## config.mk

```make
export PLATFORM = asap7
export DESIGN_NAME = logic_stream_reducer
export DESIGN_NICKNAME = d
export VERILOG_FILES = /design/src/rtl/logic_stream_reducer.sv
export SDC_FILE = /design/constraint.sdc
export NUM_CORES = 1
export LEC_CHECK = 0
export CAP_MARGIN = 20
export CORE_MARGIN = 3
export CORE_UTILIZATION = 58
export CORNER = TC
export CTS_CLUSTER_SIZE = 12
export DETAILED_ROUTE_END_ITERATION = 8
export DONT_BUFFER_PORTS = 1
export GPL_ROUTABILITY_DRIVEN = 1
export GPL_TIMING_DRIVEN = 0
export PLACE_DENSITY = 0.86
export REMOVE_ABC_BUFFERS = 1
export SYNTH_ARGS = -nofsm -noshare
export SYNTH_HDL_FRONTEND = slang
export SYNTH_SLANG_ARGS = --single-unit
```

## constraint.sdc

```tcl
# times in ps, capacitances in fF
create_clock -name clk -period 400 [get_ports clk]
set_input_delay 20 -clock clk [delete_from_list [all_inputs] [get_ports clk]]
set_output_delay 20 -clock clk [all_outputs]
set_load 3 [all_outputs]
```

## src/rtl/logic_stream_reducer.sv

```systemverilog
// Stream reducer: folds a valid/ready packet of N-bit words with OR/AND/XOR/NOR
// and presents one result word, the saturating beat count and an overflow flag.
module logic_stream_reducer #(
  parameter int unsigned N     = 8,
  parameter int unsigned CNT_W = 8
) (
  input  logic             clk,
  input  logic             rst,
  input  logic             in_valid,
  output logic             in_ready,
  input  logic [N-1:0]     in_data,
  input  logic             in_last,
  input  logic [1:0]       op,
  output logic             out_valid,
  input  logic             out_ready,
  output logic [N-1:0]     out_data,
  output logic [CNT_W-1:0] out_count,
  output logic             out_ovf
);

  typedef enum logic [1:0] {StIdle, StAcc, StHold} state_e;
  typedef enum logic [1:0] {OpOr, OpAnd, OpXor, OpNor} op_e;

  state_e             state_q, state_d;
  op_e                op_q, op_d;
  logic [N-1:0]       acc_q, acc_d;
  logic [CNT_W-1:0]   cnt_q, cnt_d;
  logic               ovf_q, ovf_d;

  logic               in_xfer;
  logic [N-1:0]       fold;

  assign in_ready = (state_q != StHold) & ~rst;
  assign in_xfer  = in_valid & in_ready;

  // NOR accumulates as OR; the inversion is applied only on the way out.
  always_comb begin
    fold = acc_q | in_data;
    case (op_q)
      OpAnd:   fold = acc_q & in_data;
      OpXor:   fold = acc_q ^ in_data;
      default: fold = acc_q | in_data;
    endcase
  end

  always_comb begin
    state_d = state_q;
    op_d    = op_q;
    acc_d   = acc_q;
    cnt_d   = cnt_q;
    ovf_d   = ovf_q;
    case (state_q)
      StIdle: begin
        if (in_xfer) begin
          op_d    = op_e'(op);
          acc_d   = in_data;
          cnt_d   = CNT_W'(1);
          ovf_d   = 1'b0;
          state_d = in_last ? StHold : StAcc;
        end
      end
      StAcc: begin
        if (in_xfer) begin
          acc_d = fold;
          if (cnt_q == {CNT_W{1'b1}}) begin
            ovf_d = 1'b1;
          end else begin
            cnt_d = cnt_q + CNT_W'(1);
          end
          state_d = in_last ? StHold : StAcc;
        end
      end
      StHold: begin
        if (out_ready) begin
          state_d = StIdle;
          acc_d   = '0;
          cnt_d   = '0;
          ovf_d   = 1'b0;
        end
      end
      default: state_d = StIdle;
    endcase
  end

  always_ff @(posedge clk) begin
    if (rst) begin
      state_q <= StIdle;
      op_q    <= OpOr;
      acc_q   <= '0;
      cnt_q   <= '0;
      ovf_q   <= 1'b0;
    end else begin
      state_q <= state_d;
      op_q    <= op_d;
      acc_q   <= acc_d;
      cnt_q   <= cnt_d;
      ovf_q   <= ovf_d;
    end
  end

  // Result fields are forced to zero outside HOLD so consumers never see stale data.
  always_comb begin
    out_valid = (state_q == StHold);
    out_data  = '0;
    out_count = '0;
    out_ovf   = 1'b0;
    if (out_valid) begin
      out_data  = (op_q == OpNor) ? ~acc_q : acc_q;
      out_count = cnt_q;
      out_ovf   = ovf_q;
    end
  end

endmodule

```

======== Word level (Yosys, flattened, before mapping) ========
Cells that the tools add are included.
cells by class
  $add $sub $neg .......................... 1
  equality and inequality tests ........... 13
  multiplexer cells ....................... 22
  bitwise gates (word level) .............. 7
  reductions and logical operators ........ 8
operators by type and width
  operator                                                                 count
  8-bit two-way mux                                                        9
  8-bit one-hot mux with 3 select lines                                    2
  8-bit one-hot mux with 2 select lines                                    1
  2-bit inequality test, second input constant                             5
  5-bit AND reduction                                                      2
  8-bit by 1-bit adder with 8-bit output, second input constant            1
  8-bit AND                                                                1
  8-bit equality test, second input constant                               1
  8-bit NOT                                                                1
  8-bit OR                                                                 1
  8-bit XOR                                                                1
  2-bit equality test, second input constant                               3
  2-bit two-way mux                                                        3
  1-bit two-way mux                                                        5
  2-bit by 1-bit equality test with 1-bit output, second input constant    2
  2-bit by 1-bit inequality test with 1-bit output, second input constant  2
  2-bit one-hot mux with 2 select lines                                    1
  2-bit AND reduction                                                      2
  4-bit AND reduction                                                      1
  1-bit one-hot mux with 3 select lines                                    1
  3-bit nonzero test                                                       1
  1-bit AND                                                                2
  2-bit logical NOT                                                        1
  2-bit OR reduction                                                       1
  1-bit NOT                                                                1
storage, ports and cells
  flip-flop bits (word level) ............. 21
  output and inout port bits .............. 19
  logic and storage cells ................. 56

======== Logic depth before layout (Yosys ltp) ========
Gate-level depths: netlist (run 1).
  depth after elaboration ................. 5
  gate-level depth with buffers ........... 8
  mapped depth without buffers ............ 5

======== Worst setup path before layout (run 1) ========
OpenSTA, ideal clock, no wires.
  kind .................................... register to register
  start point ............................. reg cnt_q[0]
  end point ............................... reg cnt_q[2]
  setup time .............................. 20.5 ps
  arrival time ............................ 249.3 ps
  setup slack ............................. 130.2 ps
  cell stages (with the launch flop) ...... 5
  path buffers ............................ 0
  period minus slack after synthesis ...... 269.8 ps
  cells stage by stage .................... DFFHQNx1 OR4x1 OR3x1 OAI22x1 AO221x2
on the way
  longest elaborated chain between the ends .. 4
ends and longest elaborated chain
  item                                    RTL line  source
  start, declared                         27        logic [CNT_W-1:0] cnt_q, cnt_d;
  start signal, assigned                  96        cnt_q <= cnt_d;
  8-bit by 1-bit adder with 8-bit output  68        cnt_d = cnt_q + CNT_W'(1);
  8-bit two-way mux                       65        if (cnt_q == {CNT_W{1'b1}}) begin
  8-bit two-way mux                       63        if (in_xfer) begin
  8-bit one-hot mux with 3 select lines   52        case (state_q)
Several ways; a longest one is shown, not always the timed one. The select of a mux whose other input is x is not followed.
A chain may end at the register's enable or synchronous reset.

======== Worst setup path after layout (run 1) ========
  start point ............................. reg state_q[1]
  end point ............................... reg acc_q[4]
on the way
  longest elaborated chain between the ends .. 5
ends and longest elaborated chain
  item                             RTL line  source
  start, declared                  24        state_e state_q, state_d;
  start signal, assigned           87        state_q <= StIdle;
  start signal, assigned           93        state_q <= state_d;
  2-bit inequality test            33        assign in_ready = (state_q != StHold) & ~rst;
  1-bit AND                        33
  1-bit AND                        34        assign in_xfer = in_valid & in_ready;
  2-bit inequality test (no line)  --
  4-bit AND reduction (no line)    --
  end signal, assigned             89        acc_q <= '0;
  end signal, assigned             95        acc_q <= acc_d;
  end, declared                    26        logic [N-1:0] acc_q, acc_d;
Several ways; a longest one is shown, not always the timed one.

==> out/qor.csv, run 1 <==
stage;metric;value;unit
cts;htree depth;1;
synthesis;Ys Warns;1;
timing;Slew Viols, Final;0;
detailed_routing;Final ANT Viol Nets;0;
grt;GRT busiest layer;M2;
die;io pins;34;
detailed_routing;Routed WL per cell;2.213;µm
place;GPL Wtd Cong;0.4882;
timing;Finish-stage setup viols;0;
place;post-DP HPWL;412.7;µm
cts;CTS root buf;BUFx2;
synthesis;synth unique cells;26;
grt;M2 global-route usage;8.926;%
cts;worst skew pair latency;48;ps
cts;CTS buffer count;3;
cts;clock sink count;21;
synthesis;FF+latch count, synth;21;
worst_setup_path;required time of the critical path;434;ps
grt;via count of the first global-routing pass;1738;
worst_setup_path;crit path DAT;395;ps
timing;clock skew;3.652;ps
worst_setup_path;WS Path Type;reg2reg;
synthesis;FFs w/ async S/R, synth;0;%
die;FP Rows;22;
synthesis;Post-synth top cells;INVx1, AND3x1, OA21x2, DFFHQNx1, OR3x1;
timing;Min Hold Slack;-0.7994;ps
worst_setup_path;crit path launch type;flip-flop;
worst_setup_path;Crit. End Element;flip-flop;
timing;unrepaired setup endpoints after global routing;false;
pwr;P_leak;21.17;nW
grt;total grt overflow;0;
timing;Slew @ Worst Pin;113.3;ps
finish;# nets final;226;
finish;ANT cells;0;
worst_setup_path;CP peak stage delay;98;ps
timing;Fmax;2765;MHz
detailed_routing;count of TritonRoute iterations in the first routing pass;4;
cts;Post CTS Setup Buffer Count;0;
timing;relative slew slack;64.60;%
outcome;status;finished with violations;
worst_setup_path;worst path cell trace;INVx3, AND3x1, NOR2x1, OR5x1, AOI21x1;
worst_hold_path;Hold WC Path Type;in2reg;
synthesis;synthesized area per cell;0.1109;µm²
timing;setup total negative slack;0;ps
synthesis;synthesized instance count;209;
outcome;violated checks;negative hold slack;
grt;GR Util M4;2.497;%
run;max-cap violations;0;
timing;Tcrit/Tclk final;90.41;%
die;Initial Utilization;62.30;%
worst_setup_path;slowest CP cell;DFFHQNx2;
finish;share of layout cells above drive strength 1;33.33;%
die;die area;151.8;µm²
timing;final number of hold-violating endpoints;1;
synthesis;Syn Std Cell Area;23.18;µm²
pwr;power per cell area;5831;mW/mm²
finish;P&R area growth vs syn;6.353;%
place;I/O Buffers;0;
synthesis;Post-synth top flop;DFFHQNx1;
detailed_routing;via count;1909;
die;Placeable Area;37.21;µm²
synthesis;cell taking the most area after synthesis;DFFHQNx1;
cts;clock slew at reported path FFs;38;ps
die;DIE HEIGHT;12.32;µm
synthesis;leading cell type by number of instances after synthesis;INVx1;
pwr;VDD IR max;1.944;mV
synthesis;area share of the leading cell type in the synthesized netlist;26.42;%
synthesis;main area contributors after synthesis;DFFHQNx1, OA21x2, AND3x1;
grt;first-pass GRT wire length;861;µm
detailed_routing;Via-to-Cell Ratio;7.516;
die;Die Span X;12.32;µm
synthesis;register area share after synthesis;26.42;%
worst_setup_path;worst-path maximum fanout;18;
detailed_routing;Post-route DRC;0;
cts;TritonCTS clock tree;done;
grt;largest net degree at the start of global routing;27;
cts;CTS max path bufs;2;
detailed_routing;DRT iter0 DRCs;63;
grt;M3 global-route usage;8.340;%
grt;Total GRT Usage;4.335;%
detailed_routing;wirelength, routed;562;µm
timing;minimum clock period;361.6;ps
## what timing repair did
item / CTS / global route
setup endpoints to repair: 0 / 15
endpoints found under the hold margin: 15 / 0
hold buffers: 9 / 0
gates resized for setup: 0 / 2
## cells in the final DEF, fill, tap and decap left out, types with 8 or more instances in the layout
master    synthesis  routed
AND3x1           26      26
AOI21x1          10      10
OR3x1            13      13
AND2x2           11      11
NOR2x1           10      10
BUFx2             9      12
XNOR2x2           8       8
DFFHQNx1         21      19
OA21x2           26      26
INVx1            31      31
OR5x1             8       8
## power by group
| group | internal (mW) | leakage [nW] | switching [mW] |
|---|---|---|---|
| sequential | 0.0654 | 4.76 | 0.00581 |
| combinational | 0.0169 | 15.9 | 0.0174 |
| clock | 0.0182 | 0.512 | 0.0200 |
| total | 0.101 | 21.2 | 0.0432 |
## kinds of logic (layout without fill, tap and decap cells)
logic type	Yosys count	in the layout	share of synthesized area (%)
AOI/OAI and AO/OA	54	54	25.22
xor gates and xnor gates	8	8	5.535
buffers and inverters	44	45	10.13
DFF	21	21	26.42
and+or+nand+nor	82	82	32.70
## sequential cells by signal (all words and copies together) (netlist names)
signal	cells
acc_q	8
cnt_q	8
op_q	2
ovf_q	1
state_q	2
## worst paths after layout
path,startpoint,endpoint,slack (ps),cells past startpoint
setup / recovery,state_q[1],acc_q[4],38,5
hold / removal,rst,acc_q[7],-0.8,2
setup reg to reg,state_q[1],acc_q[4],38,5
hold reg to reg,ovf_q,ovf_q,56,1
## worst max-delay path, delay by kind of cell, from the launching register on
family                 cells  cell delay [ps]
AO/OA/AOI/OAI              1               14
flip-flops                 1               98
AND/OR/NAND/NOR            3              187
buffers and inverters      1               44
## metal layers
| metal | wire length, µm | vias up |
|---|---|---|
| M7 | 0 | - |
| M6 | 0 | 0 |
| M5 | 27 | 0 |
| M4 | 100 | 25 |
| M3 | 255 | 172 |
| M2 | 178 | 979 |
| M1 | - | 733 |
## through the flow
stage	worst slack (ps)	utilization (%)	std cells	cell area [µm²]	power [mW]
after global placement	21.28	63.28	241	23.55	0.1042
after global routing	25.98	66.26	254	24.65	0.1476
final	38.38	66.26	254	24.65	0.1438
after floorplan	69.60	-	197	22.26	0.1014
after detailed placement	14.64	63.28	241	23.55	0.1054
after CTS	3.950	66.18	254	24.63	0.1436
## layout make-up
type | instances | area [µm²]
clock buffers | 4 | 0.4228
multi-input cells | 144 | 14.71
fillers | 183 | 12.55
repair buffers | 9 | 0.6561
well taps | 44 | 1.283
inverters | 32 | 1.429
flip-flops and latches | 21 | 6.153
Note: power is estimated with default switching activity, not from simulation.
==> run 2, diff against run 1 <==
--- a/config.mk
+++ b/config.mk
@@ -7,14 +7,14 @@
 export LEC_CHECK = 0
 export CAP_MARGIN = 20
 export CORE_MARGIN = 3
-export CORE_UTILIZATION = 58
+export CORE_UTILIZATION = 60
 export CORNER = TC
 export CTS_CLUSTER_SIZE = 12
 export DETAILED_ROUTE_END_ITERATION = 8
 export DONT_BUFFER_PORTS = 1
 export GPL_ROUTABILITY_DRIVEN = 1
 export GPL_TIMING_DRIVEN = 0
-export PLACE_DENSITY = 0.86
+export PLACE_DENSITY = 0.88
 export REMOVE_ABC_BUFFERS = 1
 export SYNTH_ARGS = -nofsm -noshare
 export SYNTH_HDL_FRONTEND = slang
==> run 2 against run 1 <==
The flow now finishes without violations. Cell count is 0.39% higher. Setup slack better by 1.9 ps. Die area is 1.7% lower. Combinational power hardly changed. Sequential power hardly changed. Critical path depth stayed put. Critical path type unchanged. Critical endpoint is now ovf_q.
==> out/qor.csv, run 2 (synthesis gave the netlist of run 1 again) <==
stage;metric;value;unit;change
cts;CTS max path bufs;2;;unchanged
detailed_routing;Routed WL per cell;2.200;µm;was 2.213 µm
place;GPL Wtd Cong;0.4891;;was 0.4882
timing;clock skew;3.949;ps;was 3.652 ps
cts;worst skew pair latency;49;ps;was 48 ps
worst_setup_path;cell depth of the worst flop-to-flop path;5;;unchanged
finish;final core occ;67.62;%;was 66.26%
cts;TritonCTS clock tree;done;;unchanged
grt;total grt overflow;0;;unchanged
worst_setup_path;worst-path maximum fanout;18;;unchanged
finish;share of layout cells above drive strength 1;33.65;%;was 33.33%
finish;P&R area growth vs syn;6.668;%;was 6.353%
place;post-DP HPWL;407.9;µm;was 412.7 µm
grt;Total GRT Usage;4.416;%;was 4.335%
cts;htree depth;1;;unchanged
die;DIE HEIGHT;12.22;µm;was 12.32 µm
timing;Slew @ Worst Pin;110.2;ps;was 113.3 ps
timing;Min Hold Slack;3.654;ps;was -0.7994 ps
finish;top flop regs;acc_q: 8 flops, cnt_q: 8 flops;;unchanged
worst_setup_path;crit path launch type;flip-flop;;unchanged
die;FP Rows;22;;unchanged
die;Initial Utilization;63.40;%;was 62.30%
timing;Fmax;2780;MHz;was 2765 MHz
detailed_routing;via count;1918;;was 1909
detailed_routing;DRT iter0 DRCs;39;;was 63
cts;CTS root buf;BUFx2;;unchanged
finish;most frequent cells in the layout;INVx1, AND3x1, OA21x2;;unchanged
detailed_routing;Via-to-Cell Ratio;7.522;;was 7.516
cts;clock sink count;21;;unchanged
worst_setup_path;CP Buf/Inv Count;1;;unchanged
worst_setup_path;required time of the critical path;435;ps;was 434 ps
worst_setup_path;critical path depth;5;;unchanged
worst_setup_path;slowest CP cell;DFFHQNx2;;unchanged
worst_setup_path;CP peak stage delay;99;ps;was 98 ps
die;die area;149.2;µm²;was 151.8 µm²
worst_setup_path;cell family with most CP delay;simple AND/OR/NAND/NOR gates;;unchanged
die;io pins;34;;unchanged
grt;largest net degree at the start of global routing;27;;unchanged
cts;CTS buffer count;3;;unchanged
finish;Multi-input gate area;14.71;µm²;unchanged
outcome;status;finished, final reports clean;;was finished with violations
timing;Finish-stage setup viols;0;;unchanged
timing;unrepaired setup endpoints after global routing;false;;unchanged
cts;clock slew at reported path FFs;39;ps;was 38 ps
worst_setup_path;crit path DAT;395;ps;about the same
timing;relative slew slack;65.58;%;was 64.60%
place;dpl ws;18.58;ps;was 14.64 ps
place;I/O Buffers;0;;unchanged
pwr;P_leak;21.24;nW;was 21.17 nW
finish;register cell area after layout;6.153;µm²;unchanged
timing;Final WS setup;40.29;ps;was 38.38 ps
detailed_routing;wirelength, routed;561;µm;was 562 µm
timing;setup total negative slack;0;ps;unchanged
die;Placeable Area;36.57;µm²;was 37.21 µm²
pwr;VDD IR max;1.790;mV;was 1.944 mV
worst_setup_path;worst path cell trace;INVx3, AND3x1, NOR2x1, OR4x2, AOI21x1;;was INVx3, AND3x1, NOR2x1, OR5x1, AOI21x1
finish;# nets final;227;;was 226
timing;Tcrit/Tclk final;89.93;%;was 90.41%
cts;Post CTS Setup Buffer Count;0;;unchanged
timing;Slew Viols, Final;0;;unchanged
grt;via count of the first global-routing pass;1772;;was 1738
run;max-cap violations;0;;unchanged
worst_setup_path;Crit. End Element;flip-flop;;unchanged
die;Die Span X;12.22;µm;was 12.32 µm
detailed_routing;Final ANT Viol Nets;0;;unchanged
worst_setup_path;WS Path Type;reg2reg;;unchanged
detailed_routing;Post-route DRC;0;;unchanged
worst_hold_path;Hold WC Path Type;in2reg;;unchanged
finish;ANT cells;0;;unchanged
timing;minimum clock period;359.7;ps;was 361.6 ps
grt;first-pass GRT wire length;857;µm;was 861 µm
finish;most common cell after layout, fill and taps aside;INVx1;;unchanged
timing;final number of hold-violating endpoints;0;;was 1
pwr;power per cell area;5843;mW/mm²;was 5831 mW/mm²
worst_hold_path;Worst Hold Depth;3;;was 2
detailed_routing;count of TritonRoute iterations in the first routing pass;4;;unchanged
finish;# fillers;187;;was 183
[run 2: layer usage]
layer	wire, µm	track usage [%]	up-vias	part of all wire (%)
M7	0	0	-	0
M6	0	0	0	0
M5	38	1.919	0	6.8
M4	93	2.630	27	17
M3	272	8.913	181	48
M2	157	8.083	975	28
M1	-	-	735	-
[run 2: tightest hold or removal path, stage by stage]
cell	delay [ps]
AND3x1	21
OR5x1	22
AOI21x1	9
[run 2: worst paths after layout]
path	end	slack, ps	from
worst max-delay path	ovf_q	40	state_q[1]
worst min-delay path	acc_q[4]	4	in_data[4]
worst max register to register	ovf_q	40	state_q[1]
worst min register to register	ovf_q	55	ovf_q
[run 2: power by group]
part | total (mW) | switching, mW | internal, mW
Sequential | 0.0713 | 0.00589 | 0.0654
Clock | 0.0387 | 0.0205 | 0.0182
Combinational | 0.0344 | 0.0174 | 0.0170
Total | 0.144 | 0.0438 | 0.101
[run 2: final cells by class]
| class | instances | share of cell area [%] |
|---|---|---|
| flip-flops and latches | 21 | 24.88 |
| multi-input cells | 144 | 59.49 |
| well taps | 44 | 5.189 |
| clock buffers | 4 | 1.710 |
| repair buffers | 10 | 2.948 |
| inverters | 32 | 5.778 |
[run 2: repair_timing]
item                                    CTS  global route
gates resized for setup                   0             2
endpoints found under the hold margin    15             0
endpoints found under the setup margin    0            16
hold buffers                             10             0
[run 2: metrics by stage]
step           cell area (µm²)  total power [mW]  std cells
5_1_grt                  24.73            0.1479        255
6_report                 24.73            0.1445        255
3_5_place_dp             23.55            0.1052        241
2_1_floorplan            22.26            0.1014        197
3_3_place_gp             23.55            0.1042        241
4_1_cts                  24.70            0.1439        255
